## config.mk

```make
export PLATFORM = asap7
export DESIGN_NAME = shift_arbiter_16b
export DESIGN_NICKNAME = d
export VERILOG_FILES = /design/src/rtl/shift_arbiter_16b.sv
export SDC_FILE = /design/constraint.sdc
export NUM_CORES = 1
export LEC_CHECK = 0
export BUFFER_PORTS_ARGS = -buffer_cell BUFx2_ASAP7_75t_R
export CAP_MARGIN = 20
export CORE_MARGIN = 2
export CORE_UTILIZATION = 44
export CORNER = WC
export CTS_CLUSTER_DIAMETER = 20
export CTS_CLUSTER_SIZE = 40
export DETAILED_ROUTE_END_ITERATION = 10
export GPL_TIMING_DRIVEN = 0
export PLACE_DENSITY = 0.84
export SETUP_SLACK_MARGIN = 5.0
export SLEW_MARGIN = 40
export SYNTH_ARGS = -nofsm -noshare
export SYNTH_HDL_FRONTEND = slang
export SYNTH_SLANG_ARGS = --single-unit
export TNS_END_PERCENT = 1
```

## constraint.sdc

```tcl
# times in ps, capacitances in fF
create_clock -name clk -period 490 [get_ports clk]
set_input_delay 98 -clock clk [delete_from_list [all_inputs] [get_ports clk]]
set_output_delay 98 -clock clk [all_outputs]
set_load 5 [all_outputs]
```

## src/rtl/shift_arbiter_16b.sv

```systemverilog
// Two-port round-robin arbiter in front of the shared 16-bit barrel shifter.
// Each accepted request drives the shifter lines for one cycle, and the result
// is captured into a one-entry response register tagged with the winning port.
// A pair of saturating grant counters tracks how often each port is served.
module shift_arbiter_16b #(
  parameter int CNT_W = 8
) (
  input  logic             clk,
  input  logic             rst,
  input  logic             req0_valid,
  output logic             req0_ready,
  input  logic [15:0]      req0_in,
  input  logic [15:0]      req0_sh,
  input  logic             req0_sign,
  input  logic             req0_cont,
  input  logic             req1_valid,
  output logic             req1_ready,
  input  logic [15:0]      req1_in,
  input  logic [15:0]      req1_sh,
  input  logic             req1_sign,
  input  logic             req1_cont,
  output logic [15:0]      sh_in,
  output logic [15:0]      sh_amt,
  output logic             sh_sign,
  output logic             sh_cont,
  input  logic [15:0]      sh_out,
  output logic             rsp_valid,
  input  logic             rsp_ready,
  output logic             rsp_id,
  output logic [15:0]      rsp_data,
  output logic [CNT_W-1:0] gnt0_cnt,
  output logic [CNT_W-1:0] gnt1_cnt
);

  localparam logic [CNT_W-1:0] CNT_ONE = {{(CNT_W-1){1'b0}}, 1'b1};
  localparam logic [CNT_W-1:0] CNT_MAX = {CNT_W{1'b1}};

  logic prio;
  logic sel;
  logic any_valid;
  logic slot_free;
  logic hs;

  // Pick the winner: preferred port if valid, else the other one. With no
  // valid request sel falls back to 0 so the shifter sees port 0's fields.
  always_comb begin
    any_valid = req0_valid | req1_valid;
    if (prio) sel = req1_valid;
    else      sel = !req0_valid && req1_valid;
    slot_free  = !rsp_valid || rsp_ready;
    hs         = slot_free && any_valid;
    req0_ready = hs && !sel;
    req1_ready = hs && sel;
  end

  // Steer the winning port's fields onto the shifter.
  always_comb begin
    if (sel) begin
      sh_in   = req1_in;
      sh_amt  = req1_sh;
      sh_sign = req1_sign;
      sh_cont = req1_cont;
    end else begin
      sh_in   = req0_in;
      sh_amt  = req0_sh;
      sh_sign = req0_sign;
      sh_cont = req0_cont;
    end
  end

  // Response slot and round-robin pointer. A capture in the same cycle as a
  // drain simply overwrites the slot so back-to-back operation is sustained.
  always_ff @(posedge clk or posedge rst) begin
    if (rst) begin
      rsp_valid <= 1'b0;
      rsp_id    <= 1'b0;
      rsp_data  <= 16'h0000;
      prio      <= 1'b0;
    end else if (hs) begin
      rsp_valid <= 1'b1;
      rsp_id    <= sel;
      rsp_data  <= sh_out;
      prio      <= !sel;
    end else if (rsp_ready) begin
      rsp_valid <= 1'b0;
    end
  end

  // Per-port grant counters, pinned at all-ones instead of wrapping.
  always_ff @(posedge clk or posedge rst) begin
    if (rst) begin
      gnt0_cnt <= '0;
      gnt1_cnt <= '0;
    end else begin
      if (req0_ready && gnt0_cnt != CNT_MAX) gnt0_cnt <= gnt0_cnt + CNT_ONE;
      if (req1_ready && gnt1_cnt != CNT_MAX) gnt1_cnt <= gnt1_cnt + CNT_ONE;
    end
  end

endmodule

```

==> flow_summary.toml, run 1 <==
[status]
outcome = "finished clean"

[logic_synthesis]
synthFlopType = "DFFASRHQNx1"
seq_area_frac_synth_pct = 42.8
synthCells = 243
ys_ff_latch = 35
synth.top_cell.area_share_pct = 42.8
synthTopCellsByArea = "DFFASRHQNx1 (43%), AND3x1 (11%), AO21x1 (9.9%)"
async_flop_share_pct = 100
yosys.area.top_type = "DFFASRHQNx1"
syn_area_per_cell_um2 = 0.127
synth.yosys.warnings = 1
synthDistinctLibCells = 27
synth_area_um2 = 31.0

[detailed_routing]
totalWireLength_um = 1080
ant_nets = 0
wl_per_cell_um = 2.08
avgViaCountPerCell = 6.00
drc = 0
drt-initial-drc-count = 66
num_vias = 3108
first_pass_iters = 3

[grt]
grt_util_all_layers_pct = 8.17
grt_max_degree = 15
grt_pass1_vias = 2904
use_m4_pct = 6.25
busiest_layer = "M2"
grt_pass1_wl_um = 1590
grt_use_m3_pct = 13.9
gr-usage-m2_pct = 17.9
grt-ovfl-total = 0

[die]
die_w_um = 12.4
coreArea_um2 = 67.4
rows = 30
die_area_um2 = 153
io_pins = 159
start_util_pct = 46.0
fp.dieH_um = 12.4

[clocking]
clock_path_buffers = 2
cts_root_buffer = "BUFx2"
clock_latency_ps = 78
cts.sinks = 35
cts.hold.buffers_added = 0
cts_buffers = 5
cts-htree-levels = 2
path_clk_slew_ps = 51
cts_tree = "done"

[critical_path]
crit_buf_inv = 3
cp_max_fo = 5
required_ps = 392
cpLargestDelayFamily = "buffers and inverters"
critPathMaxStageDelay_ps = 101
path_common_cell = "BUFx3"
r2r-end = "gnt1_cnt[1]"
rrSetupSlack_ps = 67
crit_chain = "BUFx6f, NAND2x2, BUFx3, AND3x1, AO21x1, BUFx3"
critical_path.endpoint_type = "output port"
r2r.worst_path.cells = 8
worstSetupPathType = "reg -> out"
arrival_ps = 388
r2r-start = "prio"
crit_path_start_kind = "flip-flop"
cp_slowest_cell = "DFFASRHQNx1"

[pwr]
peakVddDrop_mv = 1.65
powerDensity_nw_per_um2 = 6440
p_leak_nw = 499
p_total_uw = 316

[final_layout]
antenna_cells = 0
multi_input_area_um2 = 15.0
regArea_um2 = 13.3
drive_gt1_share_pct = 49.3
area_delta_synth_final_pct = 58.6
nets = 546
fillers = 370
final_common_cell = "BUFx2"
most-common-layout-cells = "BUFx2 (147), INVx1 (40), AND3x1 (40)"

[place]
numPortBuffers = 158
place_congestion = 0.559
place_hpwl_um = 905

[timing]
worst_pin_slew_ps = 115
finClkSkew_ps = 7.39
hold_violations = 0
maxSlewHeadroom_pct = 64.0
rsz0062_at_grt = "yes"
setup_violations = 0
tns_ps = 0
fin_crit_sh_pct = 99.1
hold_ws_ps = 20.4
slew_violations = 0
layout_min_cycle_time_ps = 486
fmax_ghz = 2.06

[worst_hold_path]
min_path_type = "in -> async"

[run]
drv_cap = 0
[synthesized netlist by cell type, types with 2 or more instances]
library cell / count
AOI21x1: 5
INVx1: 41
DFFASRHQNx1: 35
XNOR2x2: 3
OR4x1: 6
BUFx2: 13
XNOR2x1: 5
AO21x1: 35
OR5x1: 2
NOR2x1: 5
OA21x2: 18
OR3x1: 3
OR2x2: 2
AND3x1: 40
AND4x1: 2
NAND2x1: 17
[through the flow]
step                instances  area, µm²  worst slack [ps]  utilization, %
CTS                       515       48.2              2.95            71.5
floorplan                 277       32.5              57.3               -
finish                    518       49.1              4.40            72.9
detailed placement        497       46.0             -19.2            68.4
global route              518       49.1             -10.8            72.9
global placement          495       45.7             -14.4            67.9
[kinds of logic after synthesis]
family	count (synthesis)	synth area share [%]
AOI/OAI and AO/OA	62	19.4
xor gates and xnor gates	8	4.38
buffers and inverters	56	9.32
DFF	35	42.8
other	1	0.141
and+or+nand+nor	81	23.9
[sequential cells by signal, summed over array words and instances (netlist names)]
| signal | count |
|---|---|
| rsp_valid | 1 |
| prio | 1 |
| gnt0_cnt | 8 |
| rsp_data | 16 |
| gnt1_cnt | 8 |
| rsp_id | 1 |
[layer usage]
layer	part of all wire (%)	routed length, µm	up-vias
M7	0	0	-
M6	0	0	0
M5	3.9	42	0
M4	20	220	44
M3	39	421	298
M2	36	392	1571
M1	-	-	1195
[power breakdown]
group          leakage [nW]  total (mW)  internal, mW  switching, mW
clock network          11.3      0.0392        0.0172         0.0220
registers              91.7       0.109        0.0886         0.0207
logic                   396       0.168        0.0715         0.0959
[repair_timing]
| action | 4_1_cts | 5_1_grt |
|---|---|---|
| cloned | 4 | 0 |
| setup buffers | 6 | 3 |
| gates resized for setup | 24 | 36 |
| pin swaps | 2 | 6 |
| setup endpoints to repair | 31 | 35 |
| endpoints found under the hold margin | 0 | 0 |
[worst max-delay path by stage]
stage                     from         to  cells past startpoint
finish                    prio  sh_amt[3]                      6
detailed placement  req1_valid   sh_in[9]                      7
floorplan           req1_valid  sh_amt[0]                      5
CTS                       prio   sh_in[6]                      5
global route              prio  sh_amt[3]                      6
global placement    req1_valid   sh_in[9]                      7
[cell type report]
cell class                      instances  area share [%]
Buffer                                 14            3.12
Tap cell                               60            3.56
Multi-Input combinational cell        152            30.5
Timing Repair Buffer                  172            27.4
Tie cell                               35            3.12
Sequential cell                        35            27.0
Inverter                               42            3.83
Clock buffer                            7            1.31
Clock inverter                          1           0.178
(Power assumes the default switching activity.)
==> run 2, diff against run 1 <==
Settings changed: MAX_ROUTING_LAYER set to M5.
==> run 2 against run 1 <==
Against the previous run: die area is the same; combinational power is essentially flat; flip-flop and latch count is the same; wire length shrank 1.0%; clock skew grew 0.57 ps; clock power is essentially flat; via count shrank 1.7%; worst setup slack gained 0.95 ps; maximum frequency grew 0.20%; non-clock buffer count shrank 1; register-to-register slack lost 2 ps; sequential share of layout area is essentially flat; largest power group unchanged.
==> flow_summary.toml, run 2 (synthesized netlist as in run 1, its figures left out) <==
[detailed_routing]
totalWireLength_um = 1070
ant_nets = 0
drc = 0
avgViaCountPerCell = 5.91
dr_wl_m4_um = 226
drt-initial-drc-count = 49
first_pass_iters = 4
dr_wl_m3_um = 407
wirelength_m2_um = 387
num_vias = 3055
wl_per_cell_um = 2.06

[timing]
tns_ps = 0
worst_pin_slew_ps = 112
fmax_ghz = 2.06
hold_ws_ps = 19.8
hold_violations = 0
slew_violations = 0
fin_crit_sh_pct = 98.9
setup_violations = 0
finClkSkew_ps = 7.97
rsz0062_at_grt = "yes"
maxSlewHeadroom_pct = 65.0
layout_min_cycle_time_ps = 485

[pwr]
powerDensity_nw_per_um2 = 6440
p_leak_nw = 498
p_clk_share_pct = 12.4
internal-power_uw = 177
power_switching_uw = 138
pwr-share-seq_pct = 34.6
p_sw_share_pct = 43.7
peakVddDrop_mv = 1.65
power_frac_comb_pct = 53.1

[die]
die_area_um2 = 153
fp.dieH_um = 12.4
die_w_um = 12.4
start_util_pct = 46.0
io_pins = 159
coreArea_um2 = 67.4
rows = 30

[critical_path]
r2r-end = "gnt1_cnt[1]"
rrSetupSlack_ps = 65
crit_path_start_kind = "flip-flop"
critical_path.endpoint_type = "output port"
required_ps = 392
arrival_ps = 387
cp_max_fo = 5
r2r.worst_path.cells = 8
worstSetupPathType = "reg -> out"
r2r-start = "prio"

[place]
numPortBuffers = 158
place_hpwl_um = 905
place_congestion = 0.596

[final_layout]
nets = 545
area_delta_synth_final_pct = 58.4
antenna_cells = 0
fillers = 369
largest_reg_flops = 16
final_common_cell = "BUFx2"
top_register = "rsp_data"
drive_gt1_share_pct = 49.2
most-common-layout-cells = "BUFx2 (146), INVx1 (40), AND3x1 (40)"
top_regs = "rsp_data: 16 flops, gnt0_cnt: 8 flops, gnt1_cnt: 8 flops"

[grt]
grt_util_all_layers_pct = 10.7
grt_pass1_wl_um = 1580
grt_pass1_vias = 2917
grt-ovfl-total = 0
grt_max_degree = 15

[run]
drv_cap = 0

[clocking]
cts_root_buffer = "BUFx2"
cts_tree = "done"
path_clk_slew_ps = 51
cts_buffers = 5
cts-htree-levels = 2
cts.sinks = 35
clock_latency_ps = 78
clock_path_buffers = 2

[worst_hold_path]
min_path_type = "in -> async"

[status]
outcome = "finished clean"
[run 2: worst max-delay path, stage by stage, from the launching register on]
cell and delay (ps):
DFFASRHQNx1 100, BUFx6f 39, NAND2x2 26, BUFx3 39
AND3x1 39, AO21x1 28, BUFx3 36
[run 2: metal layers]
layer	share of wire (%)	track usage, %	vias to the layer above
M4	21	6.36	41
M3	38	13.9	276
M1	-	-	1193
M7	0	-	-
M5	4.1	2.55	0
M6	0	-	0
M2	36	17.8	1545
[run 2: stage by stage]
step           setup slack, ps  cells  util (%)  power [mW]  instance area, µm²
6_report                  5.35    517      72.8       0.316                49.0
5_1_grt                  -11.2    517      72.8       0.328                49.0
4_1_cts                   2.89    515      71.5       0.314                48.2
3_5_place_dp             -19.2    497      68.4       0.271                46.0
3_3_place_gp             -14.4    495      67.9       0.268                45.7
2_1_floorplan             57.3    277         -       0.221                32.5
[run 2: how the worst max path moves through the flow]
stage | startpoint | endpoint | slack (ps)
2_1_floorplan | req1_valid | sh_amt[0] | 57
3_3_place_gp | req1_valid | sh_in[9] | -14
3_5_place_dp | req1_valid | sh_in[9] | -19
4_1_cts | prio | sh_in[6] | 3
5_1_grt | prio | sh_amt[3] | -11
6_report | prio | sh_amt[3] | 5
[run 2: repair_timing]
item / CTS / global route
hold buffers: 0 / 0
pin swaps: 2 / 4
gates cloned: 4 / 0
setup buffers: 6 / 2
endpoints found under the setup margin: 31 / 35
gates resized for setup: 24 / 36
[run 2: power groups by stage]
stage / registers [mW] / clock network [mW] / logic (mW)
4_1_cts: 0.109 / 0.0396 / 0.165
3_5_place_dp: 0.111 / 0 / 0.160
2_1_floorplan: 0.108 / 0 / 0.113
3_3_place_gp: 0.111 / 0 / 0.157
5_1_grt: 0.111 / 0.0415 / 0.175
6_report: 0.109 / 0.0390 / 0.168
[run 2: final cells by class]
type                       count  area, µm²  share of cell area (%)
multi-input combinational    152       15.0                    30.6
tie                           35       1.53                    3.12
clock buffer                   7      0.642                    1.31
tap                           60       1.75                    3.57
inverter                      42       1.88                    3.83
buffer                        14       1.53                    3.12
timing repair buffer         171       13.4                    27.3
sequential                    35       13.3                    27.1
clock inverter                 1     0.0875                   0.178
==> run 3, diff against run 2 <==
Settings changed: GPL_ROUTABILITY_DRIVEN set to 1.
Clock period 490 ps to 530 ps, I/O delays scaled along.
==> run 3 against run 2 <==
Against the previous run: utilization down 2.6 points; via count down 1.9%; clock skew fell by 0.45 ps; count of clock-buffer cells in the layout unchanged; sequential power fell by 7%; global-route usage down 0.27 points; register-to-register slack better by 51 ps; worst hold slack gained 8.9 ps; die area unchanged; power is 9.7% lower; combinational power shrank 12%.
==> flow_summary.toml, run 3 (synthesized netlist as in run 1, its figures left out) <==
[place]
numPortBuffers = 158
place_congestion = 0.596
place_hpwl_um = 905
dp_cells = 497
dpl_cell_area_um2 = 46.0

[die]
coreArea_um2 = 67.4
fp.dieH_um = 12.4
die_w_um = 12.4
io_pins = 159
start_util_pct = 46.0
die_area_um2 = 153
rows = 30

[final_layout]
final_common_cell = "BUFx2"
drive_gt1_share_pct = 48.3
post-route-cell-area_um2 = 47.3
top_register = "rsp_data"
fillers = 398
multi_input_area_um2 = 14.8
largest_reg_flops = 16
area_delta_synth_final_pct = 52.7
most-common-layout-cells = "BUFx2 (177), INVx1 (40), AND3x1 (40)"
nets = 537
top_regs = "rsp_data: 16 flops, gnt0_cnt: 8 flops, gnt1_cnt: 8 flops"
antenna_cells = 0
regArea_um2 = 13.3
final_cells = 509
utilization_pct = 70.2

[pwr]
internal-power_uw = 159
p_clk_share_pct = 12.6
power_frac_comb_pct = 51.9
p_sw_share_pct = 44.2
powerDensity_nw_per_um2 = 6030
peakVddDrop_mv = 1.51
power_switching_uw = 126
p_leak_nw = 454
p_total_uw = 285
pwr-share-seq_pct = 35.5

[grt]
grt_pass1_wl_um = 1530
grt_pass1_vias = 2836
grt_util_all_layers_pct = 10.4
grt_max_degree = 15
grt-ovfl-total = 0

[detailed_routing]
num_vias = 2998
totalWireLength_um = 1040
drt-initial-drc-count = 50
drc = 0
ant_nets = 0
first_pass_iters = 4
avgViaCountPerCell = 5.89
wl_per_cell_um = 2.04

[clocking]
path_clk_slew_ps = 51
cts_tree = "done"
cts_buffers = 5
cts.sinks = 35
clock_latency_ps = 78
cts-htree-levels = 2
clock_path_buffers = 2
cts_root_buffer = "BUFx2"

[timing]
worst_pin_slew_ps = 112
fin_crit_sh_pct = 96.8
fmax_ghz = 1.95
setup_violations = 0
finClkSkew_ps = 7.52
hold_ws_ps = 28.6
layout_min_cycle_time_ps = 513
rsz0062_at_grt = "yes"
hold_violations = 0
maxSlewHeadroom_pct = 64.9
slew_violations = 0

[critical_path]
critPathMaxStageDelay_ps = 124
crit_path_start_kind = "flip-flop"
worstSetupPathType = "reg -> out"
cp_max_fo = 10
crit_chain = "AO21x2, BUFx2, AO21x1, BUFx2"
path_common_cell = "BUFx2"
cp_slowest_cell = "DFFASRHQNx1"
required_ps = 424
critical_path.endpoint_type = "output port"
arrival_ps = 407

[status]
outcome = "finished clean"

[run]
drv_cap = 0

[worst_hold_path]
min_path_type = "in -> async"
## run 3: final timing paths
path,startpoint,end,slack [ps],cells past startpoint
worst min-delay path,rst,rsp_data[5],29,2
max in group asynchronous,rst,gnt1_cnt[3],385,4
worst min register to register,rsp_id,rsp_id,84,1
min in group clk,sh_out[7],rsp_data[7],52,2
worst max-delay path,prio,sh_in[11],17,4
worst max register to register,gnt1_cnt[1],gnt1_cnt[3],116,4
## run 3: metal layers
layer	routed length, µm	part of all wire, %	GRT usage (%)	up-vias
M7	0	0	-	-
M3	387	37	13.2	268
M6	0	0	-	0
M2	375	36	17.7	1513
M5	46	4.4	2.47	0
M4	228	22	6.28	41
M1	-	-	-	1176
## run 3: final cells by class
type,count,share of cell area [%]
Tie cell,35,3.24
Inverter,42,3.98
Buffer,14,2.41
Multi-Input combinational cell,151,31.4
Timing Repair Buffer,164,25.7
Clock buffer,7,1.36
Sequential cell,35,28.1
Clock inverter,1,0.185
Tap cell,60,3.70
## run 3: power by group through the flow
stage / logic (mW) / registers [mW] / clock network (mW)
after global placement: 0.146 / 0.103 / 0
after CTS: 0.149 / 0.101 / 0.0366
after floorplan: 0.104 / 0.100 / 0
after global routing: 0.155 / 0.103 / 0.0384
after detailed placement: 0.148 / 0.103 / 0
final: 0.148 / 0.101 / 0.0360
## run 3: worst max-delay path: cells and delay by family (launching register included)
family / cells / cell delay, ps
compound gates: 2 / 108
buf+inv: 2 / 97
flops: 1 / 124
## run 3: per-stage QoR
| stage | worst slack, ps | TNS, ps |
|---|---|---|
| 6_report | 16.9 | 0 |
| 2_1_floorplan | 81.3 | 0 |
| 3_3_place_gp | 9.57 | 0 |
| 3_5_place_dp | 4.77 | 0 |
| 4_1_cts | 10.2 | 0 |
| 5_1_grt | -1.57 | -2.09 |
## run 3: repair_timing
item,4_1_cts,5_1_grt
endpoints found under the setup margin,30,31
hold endpoints to repair,0,0
pin swaps,1,1
setup buffers,4,0
hold buffers,0,0
resized for setup,2,6
